### src/rtl/truth_table_sweeper.sv
// Exhaustive truth-table sweeper: drives every input vector to an external circuit,
// holds each one for HOLD cycles and compares the response against a golden table.
module truth_table_sweeper #(
  parameter int unsigned                N_IN   = 3,
  parameter int unsigned                HOLD   = 10,
  parameter logic [(1 << N_IN)-1:0]     EXPECT = '0
) (
  input  logic            clk,
  input  logic            reset,
  input  logic            start,
  output logic [N_IN-1:0] dut_in,
  input  logic            dut_out,
  output logic            busy,
  output logic            sample,
  output logic            done,
  output logic [N_IN:0]   mismatch_count,
  output logic            fail_seen,
  output logic [N_IN-1:0] first_fail
);

  typedef enum logic [1:0] {
    IDLE  = 2'd0,
    DRIVE = 2'd1,
    DONE  = 2'd2
  } state_e;

  localparam logic [7:0]      HOLD_LAST = 8'(HOLD - 1);
  localparam logic [N_IN-1:0] LAST_VEC  = '1;
  localparam logic [N_IN-1:0] VEC_ONE   = N_IN'(1);
  localparam logic [N_IN:0]   CNT_ONE   = (N_IN + 1)'(1);

  state_e          state_q, state_d;
  logic [7:0]      hold_q, hold_d;
  logic [N_IN-1:0] vec_q, vec_d;
  logic            busy_q, busy_d;
  logic            done_q, done_d;
  logic [N_IN:0]   cnt_q, cnt_d;
  logic            fail_q, fail_d;
  logic [N_IN-1:0] first_q, first_d;
  logic            sample_s;
  logic            vec_fail_s;

  // Compare strobe is the last cycle a vector is held; it is the only unregistered output.
  assign sample_s   = (state_q == DRIVE) && (hold_q == HOLD_LAST);
  assign vec_fail_s = (dut_out != EXPECT[vec_q]);

  // Next-state and next-output computation for the sweep FSM.
  always_comb begin
    state_d = state_q;
    hold_d  = hold_q;
    vec_d   = vec_q;
    busy_d  = busy_q;
    done_d  = done_q;
    cnt_d   = cnt_q;
    fail_d  = fail_q;
    first_d = first_q;
    case (state_q)
      IDLE, DONE: begin
        if (start) begin
          state_d = DRIVE;
          hold_d  = 8'd0;
          vec_d   = '0;
          busy_d  = 1'b1;
          done_d  = 1'b0;
          cnt_d   = '0;
          fail_d  = 1'b0;
          first_d = '0;
        end else begin
          state_d = state_q;
        end
      end
      DRIVE: begin
        if (sample_s) begin
          // Only the first failure latches its index, so the lowest failing vector is kept.
          if (vec_fail_s) begin
            cnt_d = cnt_q + CNT_ONE;
            if (!fail_q) begin
              fail_d  = 1'b1;
              first_d = vec_q;
            end else begin
              first_d = first_q;
            end
          end else begin
            cnt_d = cnt_q;
          end
          hold_d = 8'd0;
          if (vec_q == LAST_VEC) begin
            state_d = DONE;
            busy_d  = 1'b0;
            done_d  = 1'b1;
          end else begin
            vec_d = vec_q + VEC_ONE;
          end
        end else begin
          hold_d = hold_q + 8'd1;
        end
      end
      default: begin
        state_d = IDLE;
        hold_d  = 8'd0;
        vec_d   = '0;
        busy_d  = 1'b0;
        done_d  = 1'b0;
        cnt_d   = '0;
        fail_d  = 1'b0;
        first_d = '0;
      end
    endcase
  end

  // State and output registers; reset wins over start and over a pending compare.
  always_ff @(posedge clk) begin
    if (reset) begin
      state_q <= IDLE;
      hold_q  <= 8'd0;
      vec_q   <= '0;
      busy_q  <= 1'b0;
      done_q  <= 1'b0;
      cnt_q   <= '0;
      fail_q  <= 1'b0;
      first_q <= '0;
    end else begin
      state_q <= state_d;
      hold_q  <= hold_d;
      vec_q   <= vec_d;
      busy_q  <= busy_d;
      done_q  <= done_d;
      cnt_q   <= cnt_d;
      fail_q  <= fail_d;
      first_q <= first_d;
    end
  end

  assign dut_in         = vec_q;
  assign busy           = busy_q;
  assign sample         = sample_s;
  assign done           = done_q;
  assign mismatch_count = cnt_q;
  assign fail_seen      = fail_q;
  assign first_fail     = first_q;

endmodule

### config.mk
export PLATFORM = ihp-sg13g2
export DESIGN_NAME = truth_table_sweeper
export DESIGN_NICKNAME = d
export VERILOG_FILES = /design/src/rtl/truth_table_sweeper.sv
export SDC_FILE = /design/constraint.sdc
export NUM_CORES = 1
export LEC_CHECK = 0
export BUFFER_PORTS_ARGS = -buffer_cell sg13g2_buf_4
export CORE_AREA = 20 20 83 86
export CTS_CLUSTER_SIZE = 7
export DETAILED_ROUTE_END_ITERATION = 10
export DIE_AREA = 0 0 103 106
export HOLD_SLACK_MARGIN = 0.15
export PLACE_DENSITY = 0.7
export SKIP_LAST_GASP = 1
export SLEW_MARGIN = 10
export SYNTH_ARGS = -nofsm -noshare
export SYNTH_HDL_FRONTEND = slang
export SYNTH_SLANG_ARGS = --single-unit
### constraint.sdc
create_clock -name clk -period 1.32 [get_ports clk]
set_input_delay 0.264 -clock clk [delete_from_list [all_inputs] [get_ports clk]]
set_output_delay 0.264 -clock clk [all_outputs]
set_load 0.01 [all_outputs]
### ihp-sg13g2_excerpts/config.mk
# From ihp-sg13g2/config.mk (excerpt)
# A value set with ?= is a default, which the design's own settings replace.
export DONT_USE_CELLS += \
sg13g2_lgcp_1 \
sg13g2_sighold \
sg13g2_slgcp_1 \
sg13g2_dfrbp_2
export MIN_ROUTING_LAYER    ?= Metal2
export MAX_ROUTING_LAYER    ?= Metal5
### ihp-sg13g2_excerpts/tech.lef
# From ihp-sg13g2/lef/sg13g2_tech.lef (excerpt)
LAYER Metal2
  TYPE ROUTING ;
  DIRECTION VERTICAL ;
  PITCH 0.48 ;
  WIDTH 0.20 ;
END Metal2
LAYER Metal3
  TYPE ROUTING ;
  DIRECTION HORIZONTAL ;
  PITCH 0.42 ;
  WIDTH 0.20 ;
END Metal3
LAYER Metal4
  TYPE ROUTING ;
  DIRECTION VERTICAL ;
  PITCH 0.48 ;
  WIDTH 0.20 ;
END Metal4
LAYER Metal5
  TYPE ROUTING ;
  DIRECTION HORIZONTAL ;
  PITCH 0.42 ;
  WIDTH 0.20 ;
END Metal5
# From ihp-sg13g2/lef/sg13g2_stdcell.lef (excerpt)
SITE CoreSite
  CLASS CORE ;
  SIZE 0.48 BY 3.78 ;
END CoreSite
### ihp-sg13g2_excerpts/setRC.tcl
# From ihp-sg13g2/setRC.tcl (excerpt)
# kohm/um and pF/um, for estimates until the routed wires are extracted.
set_layer_rc -layer Metal2 -resistance 2.53519E-03 -capacitance 1.69121E-04
set_layer_rc -layer Metal3 -resistance 1.54329E-03 -capacitance 1.82832E-04
set_layer_rc -layer Metal4 -resistance 6.31424E-04 -capacitance 1.66454E-04
set_layer_rc -layer Metal5 -resistance 6.84051E-04 -capacitance 8.57431E-05
set_wire_rc -signal -resistance 2.07259E-03 -capacitance 1.73072E-04
set_wire_rc -clock -resistance 2.48603E-03 -capacitance 1.44812E-04
### ihp-sg13g2_excerpts/cells.lib
/* Excerpt of the cell library that the flow read, with its values unchanged. It holds, for a
   selection of cell families, the type with the most instances after synthesis of run 1. Some cells
   of the worst setup path after layout of run 1 are included. Delay tables are given for some arcs
   of that path, cut to the rows and columns near its slews and loads. The other tables are samples,
   cut to their first index points. Everything else is left out. */
/* ihp-sg13g2/lib/sg13g2_stdcell_typ_1p20V_25C.lib */
library (sg13g2_stdcell_typ_1p20V_25C) {
  delay_model : table_lookup;
  capacitive_load_unit (1,pf);
  leakage_power_unit : "1pW";
  time_unit : "1ns";
  voltage_unit : "1V";
  nom_temperature : 25;
  nom_voltage : 1.2;
  operating_conditions (sg13g2_stdcell_typ_1p20V_25C) {
    process : 1;
    temperature : 25;
    voltage : 1.2;
  }
  lu_table_template (TIMING_DELAY_7x7ds1) {
    variable_1 : input_net_transition;
    variable_2 : total_output_net_capacitance;
  }
  power_lut_template (passive_POWER_7x1ds1) {
    variable_1 : input_transition_time;
  }
  cell (sg13g2_a21oi_1) {
    area : 9.072;
    cell_leakage_power : 114.477;
    pin (Y) {
      direction : "output";
      function : "!((A1*A2)+B1)";
      max_capacitance : 0.3;
    }
    pin (A1) {
      direction : "input";
      capacitance : 0.00301392;
    }
    pin (A2) {
      direction : "input";
      capacitance : 0.00304949;
    }
    pin (B1) {
      direction : "input";
      capacitance : 0.00287829;
    }
  }
  cell (sg13g2_buf_4) {
    area : 14.5152;
    pin (X) {
      direction : "output";
      function : "A";
      max_capacitance : 1.2;
      timing () {
        related_pin : "A";
        timing_sense : positive_unate;
        timing_type : combinational;
        cell_rise (TIMING_DELAY_7x7ds1) {
          index_1 ("0.0186, 0.0966");
          index_2 ("0.001, 0.0936");
          values ( \
            "0.0708627, 0.146472", \
            "0.112562, 0.189354" \
          );
        }
      }
    }
    pin (A) {
      direction : "input";
      capacitance : 0.00370215;
    }
  }
  cell (sg13g2_dfrbpq_1) {
    area : 48.9888;
    cell_leakage_power : 510.516;
    pin (Q) {
      direction : "output";
      function : "IQ";
      max_capacitance : 0.3;
    }
    pin (CLK) {
      direction : "input";
      capacitance : 0.00276968;
      internal_power () {
        rise_power (passive_POWER_7x1ds1) {
          index_1 ("0.0186, 0.0966");
          values ( \
            "0.0110468, 0.0106605" \
          );
        }
      }
    }
    pin (D) {
      direction : "input";
      capacitance : 0.00141962;
    }
    pin (RESET_B) {
      direction : "input";
      capacitance : 0.00508666;
    }
    ff (IQ,IQN) {
      clear : "RESET_B'";
      clocked_on : "CLK";
      next_state : "D";
    }
  }
  cell (sg13g2_dfrbpq_2) {
    area : 50.8032;
    pin (Q) {
      direction : "output";
      function : "IQ";
      max_capacitance : 0.6;
      timing () {
        related_pin : "CLK";
        timing_sense : non_unate;
        timing_type : rising_edge;
        cell_fall (TIMING_DELAY_7x7ds1) {
          index_1 ("0.0186, 0.0966");
          index_2 ("0.001, 0.0468");
          values ( \
            "0.166796, 0.229169", \
            "0.204373, 0.266674" \
          );
        }
      }
    }
    pin (CLK) {
      direction : "input";
      capacitance : 0.00277906;
    }
    pin (D) {
      direction : "input";
      capacitance : 0.00142328;
    }
    pin (RESET_B) {
      direction : "input";
      capacitance : 0.00513072;
    }
    ff (IQ,IQN) {
      clear : "RESET_B'";
      clocked_on : "CLK";
      next_state : "D";
    }
  }
  cell (sg13g2_inv_1) {
    area : 5.4432;
    cell_leakage_power : 63.0032;
    pin (Y) {
      direction : "output";
      function : "!(A)";
      max_capacitance : 0.3;
    }
    pin (A) {
      direction : "input";
      capacitance : 0.00286745;
    }
  }
  cell (sg13g2_nor2_1) {
    area : 7.2576;
    cell_leakage_power : 82.9235;
    pin (Y) {
      direction : "output";
      function : "!(A+B)";
      max_capacitance : 0.3;
    }
    pin (A) {
      direction : "input";
      capacitance : 0.00304068;
    }
    pin (B) {
      direction : "input";
      capacitance : 0.00291906;
    }
  }
  cell (sg13g2_nor4_2) {
    area : 21.7728;
    pin (Y) {
      direction : "output";
      function : "!(A+B+C+D)";
      max_capacitance : 0.6;
      timing () {
        related_pin : "A";
        timing_sense : negative_unate;
        timing_type : combinational;
        cell_rise (TIMING_DELAY_7x7ds1) {
          index_1 ("0.0186, 0.0966");
          index_2 ("0.001, 0.0468, 0.078");
          values ( \
            "0.111204, 0.386114, 0.570494", \
            "0.13666, 0.41212, 0.597162" \
          );
        }
      }
    }
    pin (A) {
      direction : "input";
      capacitance : 0.00575888;
    }
    pin (B) {
      direction : "input";
      capacitance : 0.00571716;
    }
    pin (C) {
      direction : "input";
      capacitance : 0.00567206;
    }
    pin (D) {
      direction : "input";
      capacitance : 0.00553397;
    }
  }
  cell (sg13g2_o21ai_1) {
    area : 9.072;
    cell_leakage_power : 126.64;
    pin (Y) {
      direction : "output";
      function : "!((A1+A2)*B1)";
      max_capacitance : 0.3;
    }
    pin (A1) {
      direction : "input";
      capacitance : 0.00337155;
    }
    pin (A2) {
      direction : "input";
      capacitance : 0.0033406;
    }
    pin (B1) {
      direction : "input";
      capacitance : 0.00320963;
    }
  }
  cell (sg13g2_or4_1) {
    area : 14.5152;
    pin (X) {
      direction : "output";
      function : "(A+B+C+D)";
      max_capacitance : 0.3;
      timing () {
        related_pin : "A";
        timing_sense : positive_unate;
        timing_type : combinational;
        cell_fall (TIMING_DELAY_7x7ds1) {
          index_1 ("0.0186, 0.0966, 0.174");
          index_2 ("0.001, 0.0234");
          values ( \
            "0.186325, 0.273292", \
            "0.21251, 0.299456", \
            "0.231399, 0.318971" \
          );
        }
      }
    }
    pin (A) {
      direction : "input";
      capacitance : 0.00258785;
    }
    pin (B) {
      direction : "input";
      capacitance : 0.00249715;
    }
    pin (C) {
      direction : "input";
      capacitance : 0.00246439;
    }
    pin (D) {
      direction : "input";
      capacitance : 0.00238229;
    }
  }
}
# == Use of the excerpt's cells after synthesis of run 1 ==
# synth_cells_by_type
cell_type,n,area_um2
dfrbpq_1,21,1028.8
nor2_1,14,101.6
a21oi_1,12,108.9
inv_1,11,59.9
o21ai_1,10,90.7
or4_1,2,29.0
nor4_2,1,21.8
types not in the excerpt (19),51,522.5
total,122,1963.1

# == Slew, load and delay along the final worst setup path of run 1 ==
# Extracted parasitics: loads include the wires, and delays are computed at the effective capacitance, not at the whole load.
# layout_launch
path_type,reg2out
launch_clk_at_ns,0.1940
# layout_arcs
cell_type,pins,edge_in_out,wire_delay_in_ns,input_slew_ns,fanout,output_load_pF,arc_delay_ns
dfrbpq_2,CLK -> Q,rise -> fall,0.0000,0.0579,5,0.0227,0.2150
or4_1,A -> X,fall -> fall,0.0004,0.0473,1,0.0084,0.2248
nor4_2,A -> Y,fall -> rise,0.0001,0.0575,2,0.0075,0.1630
buf_2,A -> X,rise -> rise,0.0001,0.1305,3,0.0134,0.1234
buf_4,A -> X,rise -> rise,0.0002,0.0417,1,0.0128,0.0928
# layout_capture
t_arrival_ns,1.0140
t_required_ns,1.0560
path_slack_ns,0.0420

==> results.py, run 1 <==
metrics = {
    "run_status": {
        "status": "completed",
    },
    "worst_setup_path": {
        "slowest_delay_ps": 220,
        "crit_path_start": "hold_q[4]",
        "endpoint_kind": "output pin",
        "reg2reg_to": "mismatch_count[0]",
        "crit_path_cell_trace": "or4_1 > nor4_2 > buf_2 > buf_4",
        "crit_end": "sample",
        "crit_fanout": 5,
        "rr_startpoint": "hold_q[4]",
        "rr_worst_depth": 7,
        "crit_arrival_ps": 1010,
        "crit_type": "flip-flop to output pin",
        "start_kind": "flip-flop",
        "cp.required_ps": 1060,
        "slowest_stage": "or4_1",
        "r2r_slack_ps": 90,
    },
    "pwr": {
        "leakagePower_uw": 0.08903,
        "irDropWorstVdd_uv": 2644,
        "fin_total_pwr_uw": 1148,
        "power_density_nw_per_um2": 473.1,
    },
    "final_layout": {
        "drive_gt1_share_pct": 18.34,
        "multiInputGateArea_sq_um": 821.9,
        "area_delta_synth_final_pct": 23.57,
        "nets": 172,
        "regArea_sq_um": 1034,
        "fin_area_sq_um": 2426,
        "antenna_cells": 0,
        "n_fill_cell": 220,
    },
    "floorplanning": {
        "dieHeight_um": 106,
        "die_w_um": 103,
        "core_area_sq_um": 3774,
        "ios": 18,
        "start_util_pct": 52.02,
        "num_rows": 16,
        "tap_cells": 0,
        "dieArea_sq_um": 10920,
    },
    "drt": {
        "vias_per_cell": 5.095,
        "top_layer": "Metal4",
        "ant_nets": 0,
        "routedWlPerCell_um": 18.69,
        "drc": 0,
        "drt-total-wl_um": 3159,
        "wl_metal4_um": 47,
        "dr.first_iter.drc_count": 66,
        "vias": 861,
        "wl_metal3_um": 1418,
        "drt_pre_antenna_iters": 4,
        "metal2_length_um": 1693,
    },
    "sta": {
        "hold_viol_final": 0,
        "fin_crit_ps": 1278,
        "rsz0062_at_grt": "true",
        "max_freq_mhz": 782.5,
        "fin_skew_ps": 8.378,
        "finalCritPeriodShare_pct": 96.82,
        "setup_ws_ps": 42.00,
        "setup_viol": 0,
        "slew_headroom_pct": 92.96,
        "worst_pin_slew_ps": 176.6,
        "timing.final.max_slew_violations": 0,
        "drv_fanout": 0,
    },
    "flow_run": {
        "cap_violations": 0,
    },
    "global_routing": {
        "grt_pass1_wl_um": 5356,
        "antenna_found_initial": 0,
        "overflow": 0,
        "grtUsageTotal_pct": 4.614,
        "grt_max_degree": 8,
        "grt_pass1_vias": 897,
    },
    "place": {
        "placed_cell_area_sq_um": 2341,
        "dp_slack_ps": 101.0,
        "gp_congestion": 0.4912,
        "dpl.hpwl_um": 2577,
        "port_buffers": 17,
    },
    "synthesis": {
        "ys_warn_count": 1,
        "yosysTopAreaCellShare_pct": 52.40,
        "synth_area_leaders": "dfrbpq_1, a21oi_1, nor2_1, o21ai_1, xnor2_1",
        "syn_area_sq_um": 1963,
        "seq_area_frac_synth_pct": 52.40,
        "yosysMostFrequentCell": "dfrbpq_1",
        "synthDistinctLibCells": 26,
        "synth.largest_area_cell": "dfrbpq_1",
        "synth_seq_cells": 21,
        "synth_cells": 122,
        "synth_area_per_cell_sq_um": 16.09,
        "synth_common_cells": "dfrbpq_1, nor2_1, a21oi_1, inv_1, o21ai_1",
        "synthFlopType": "dfrbpq_1",
    },
    "worst_hold_path": {
        "hold_depth": 2,
        "min_path_type": "input pin to flip-flop",
    },
    "clock_tree": {
        "cts.sinks": 21,
        "numCtsBuffers": 5,
        "clockBufferDepth": 2,
        "cts_root_buffer": "buf_2",
        "cts_tree": "done",
        "clk_latency_ps": 200,
        "h-tree-depth": 2,
        "holdBufCountCts": 0,
        "clk_transition_reported_paths_ps": 60,
    },
}
[worst max-delay path: cells and delay by family, from the launching register on]
kind	cells	cell delay, ps
and+or+nand+nor	2	380
DFF	1	210
buffers and inverters	2	210
[cells by family after synthesis]
family / after synthesis / share of synthesized area, %
other: 1 / 0.3697
AOI/OAI and AO/OA: 25 / 12.11
muxes: 1 / 0.9242
DFF: 21 / 52.40
xor gates and xnor gates: 6 / 4.436
and+or+nand+nor: 53 / 24.40
buffers and inverters: 15 / 5.361
[flip-flops by register name, indices dropped and copies added (netlist names)]
signal	flops
busy	1
done	1
dut_in	3
fail_seen	1
first_fail	3
hold_q	8
mismatch_count	4
[routing by layer]
layer   track usage (%)  vias up
Metal2            12.28      354
Metal3            6.978       10
Metal5                0        -
Metal1                -      497
Metal4                0        0
[per-stage QoR]
step / setup TNS, ps / utilization, % / std cells / hold WS [ps]
floorplan: 0 / - / 142 / 287.7
global placement: 0 / 62.02 / 159 / 276.6
detailed placement: 0 / 62.02 / 159 / 282.5
CTS: 0 / 63.70 / 167 / 197.3
global route: -52.11 / 64.28 / 169 / 180.9
finish: 0 / 64.28 / 169 / 210.5
[layout by cell type (no fill, tap or decap)]
cell | Yosys | final
tiehi | 1 | 21
xnor2_1 | 6 | 6
nand2_1 | 9 | 9
nand3_1 | 4 | 4
dfrbpq_2 | 0 | 3
buf_1 | 3 | 3
nand2b_2 | 1 | 1
a21oi_1 | 12 | 12
buf_4 | 0 | 17
or2_1 | 4 | 4
and2_1 | 1 | 1
mux2_1 | 1 | 1
nand2_2 | 1 | 1
inv_1 | 11 | 14
a221oi_1 | 1 | 1
a21o_1 | 1 | 1
dfrbpq_1 | 21 | 18
nor2_1 | 14 | 14
nand2b_1 | 6 | 6
nand4_1 | 3 | 3
a22oi_1 | 1 | 1
or3_1 | 1 | 1
or4_1 | 2 | 2
buf_2 | 0 | 8
o21ai_1 | 10 | 10
nor3_1 | 4 | 4
nor2b_1 | 2 | 2
nor4_2 | 1 | 1
[where the power goes]
part / total, uW / internal, uW / switching (uW)
combinational: 59.3 / 22.3 / 37.0
sequential: 869 / 863 / 5.56
clock: 220 / 82.4 / 137
[cell type report]
class	count	share of cell area, %
flip-flops and latches	21	42.63
multi-input cells	85	33.88
repair buffers	23	12.19
tie cells	21	6.283
inverters	11	2.468
clock buffers	5	1.870
clock inverters	3	0.6731
[worst min-delay path by stage]
stage | startpoint | endpoint | slack (ps)
after floorplan | first_fail[0] | first_fail[0] | 290
after global placement | first_fail[2] | first_fail[2] | 280
after detailed placement | first_fail[2] | first_fail[2] | 280
after CTS | reset | mismatch_count[1] | 200
after global routing | reset | hold_q[0] | 180
final | reset | mismatch_count[1] | 210
[repair_timing]
action,CTS,global route
pin swaps,0,2
setup buffers,0,2
gates resized for setup,1,4
endpoints found under the setup margin,1,1
No activity file was read; power rests on OpenSTA's default activity.
==> inputs of run 2 (changes only) <==
--- a/config.mk
+++ b/config.mk
@@ -6,12 +6,12 @@
 export NUM_CORES = 1
 export LEC_CHECK = 0
 export BUFFER_PORTS_ARGS = -buffer_cell sg13g2_buf_4
-export CORE_AREA = 20 20 83 86
+export CORE_MARGIN = 20
+export CORE_UTILIZATION = 45
 export CTS_CLUSTER_SIZE = 7
 export DETAILED_ROUTE_END_ITERATION = 10
-export DIE_AREA = 0 0 103 106
 export HOLD_SLACK_MARGIN = 0.15
-export PLACE_DENSITY = 0.7
+export PLACE_DENSITY = 0.63
 export SKIP_LAST_GASP = 1
 export SLEW_MARGIN = 10
 export SYNTH_ARGS = -nofsm -noshare
==> run 2 against run 1 <==
Register-to-register slack better by 50 ps. Critical path depth did not move. Sequential share of layout area fell by 0.48 points. Largest cell class unchanged. Largest power group unchanged.
==> results.py, run 2 (synthesis gave the netlist of run 1 again) <==
metrics = {
    "worst_setup_path": {
        "endpoint_kind": "output pin",
        "crit_fanout": 4,
        "start_kind": "flip-flop",
        "cp.required_ps": 1060,
        "crit_arrival_ps": 950,
        "crit_type": "flip-flop to output pin",
        "slowest_delay_ps": 220,
        "crit_path_cell_trace": "or4_1 > nor4_2 > buf_2 > buf_4",
        "slowest_stage": "or4_1",
    },
    "drt": {
        "drt-total-wl_um": 3213,
        "wl_metal3_um": 1484,
        "ant_nets": 0,
        "drc": 0,
        "wl_metal4_um": 49,
        "vias": 882,
        "vias_per_cell": 5.128,
        "routedWlPerCell_um": 18.68,
        "drt_pre_antenna_iters": 4,
        "dr.first_iter.drc_count": 62,
        "metal2_length_um": 1679,
    },
    "floorplanning": {
        "num_rows": 16,
        "tap_cells": 0,
        "core_area_sq_um": 3977,
        "ios": 18,
        "start_util_pct": 49.36,
        "dieArea_sq_um": 11250,
        "die_w_um": 106.1,
        "dieHeight_um": 106.1,
    },
    "clock_tree": {
        "clk_latency_ps": 200,
        "clockBufferDepth": 2,
        "cts.sinks": 21,
        "cts_tree": "done",
        "numCtsBuffers": 5,
        "h-tree-depth": 2,
        "clk_transition_reported_paths_ps": 60,
        "holdBufCountCts": 0,
        "cts_root_buffer": "buf_2",
    },
    "place": {
        "dp_slack_ps": 108.9,
        "gp_congestion": 0.4919,
        "dpl.hpwl_um": 2575,
        "port_buffers": 17,
    },
    "sta": {
        "worst_pin_slew_ps": 187.1,
        "drv_fanout": 0,
        "timing.final.max_slew_violations": 0,
        "fin_crit_ps": 1216,
        "timing.setup.tns_ps": 0,
        "finalCritPeriodShare_pct": 92.12,
        "setup_viol": 0,
        "max_freq_mhz": 822.4,
        "rsz0062_at_grt": "false",
        "fin_skew_ps": 5.379,
        "setup_ws_ps": 104.0,
        "slew_headroom_pct": 92.54,
        "hold_viol_final": 0,
    },
    "pwr": {
        "clockPowerShare_pct": 19.2,
        "leakagePower_uw": 0.1067,
        "irDropWorstVdd_uv": 3753,
        "sw_frac_of_total_pct": 15.85,
        "seq_power_share_pct": 75.2,
        "netSwitchingPower_uw": 182.4,
        "comb_power_share_pct": 5.5,
        "power_density_nw_per_um2": 469.7,
        "intPower_uw": 968.1,
    },
    "global_routing": {
        "antenna_found_initial": 0,
        "grt.metal4_usage_pct": 0,
        "grt_max_degree": 8,
        "grt_pass1_wl_um": 5385,
        "grtUsageTotal_pct": 4.518,
        "busiest_layer": "Metal2",
        "use_metal2_pct": 11.36,
        "overflow": 0,
        "grt_pass1_vias": 949,
        "grtUsagemetal3_pct": 7.242,
    },
    "final_layout": {
        "mostFrequentLayoutCells": "tiehi, dfrbpq_1, buf_4, inv_1, nor2_1",
        "nets": 175,
        "antenna_cells": 0,
        "final_common_cell": "tiehi",
        "max_flop_register": "hold_q",
        "area_delta_synth_final_pct": 24.77,
        "drive_gt1_share_pct": 17.44,
        "largest_reg_flops": 8,
    },
    "flow_run": {
        "cap_violations": 0,
    },
    "worst_hold_path": {
        "min_path_type": "input pin to flip-flop",
    },
    "run_status": {
        "status": "completed",
    },
}
run 2: cell count changes in the layout (fill, tap and decap cells not counted):
| cell | previous run | this run |
|---|---|---|
| dfrbpq_2 | 3 | 2 |
| dfrbpq_1 | 18 | 19 |
| a21oi_2 | 0 | 1 |
| buf_1 | 3 | 7 |
| buf_2 | 8 | 7 |
| a21oi_1 | 12 | 11 |
run 2: worst paths after layout:
kind | startpoint | cells after the start | slack (ps) | end
max | hold_q[4] | 4 | 100 | sample
min reg2reg | first_fail[2] | 2 | 290 | first_fail[2]
max reg2reg | hold_q[4] | 7 | 140 | mismatch_count[2]
min | reset | 2 | 220 | dut_in[0]
run 2: per-stage QoR:
stage / total power [uW] / util, % / instance area, sq um / cells / hold WS [ps]
6_report: 1151 / 61.59 / 2449 / 172 / 216.3
5_1_grt: 1194 / 61.59 / 2449 / 172 / 189.6
4_1_cts: 1156 / 60.90 / 2422 / 170 / 204.6
3_5_place_dp: 944.3 / 59.17 / 2353 / 161 / 281.5
3_3_place_gp: 943.8 / 59.17 / 2353 / 161 / 275.1
2_1_floorplan: 920.8 / - / 2108 / 142 / 287.7
run 2: cell type report:
class                           count  area (sq um)
Inverter                           11         59.88
Clock inverter                      3         16.33
Sequential cell                    21          1032
Timing Repair Buffer               26         315.7
Tie cell                           21         152.4
Fill cell                         217          1528
Clock buffer                        5         45.36
Multi-Input combinational cell     85         827.4
run 2: per-layer routing:
metal / part of all wire (%) / up-vias
Metal4: 1.5 / 0
Metal5: 0 / -
Metal3: 46 / 15
Metal2: 52 / 368
Metal1: - / 499
run 2: critical path, delay by kind of cell (launching register included):
family                 cells  cell delay, ps
buffers and inverters      2             210
flip-flops                 1             210
AND/OR/NAND/NOR            2             330
run 2: what timing repair did:
action	CTS	global route
gates resized for setup	0	5
setup endpoints to repair	1	8
pin swaps	1	1
setup buffers	1	2
run 2: power groups by stage:
stage / Clock, uW / Sequential [uW] / Combinational [uW]
floorplan: 0 / 883 / 37.7
CTS: 229 / 865 / 62.6
global placement: 0 / 882 / 62.2
global route: 258 / 863 / 73.0
detailed placement: 0 / 882 / 62.4
finish: 221 / 866 / 63.5
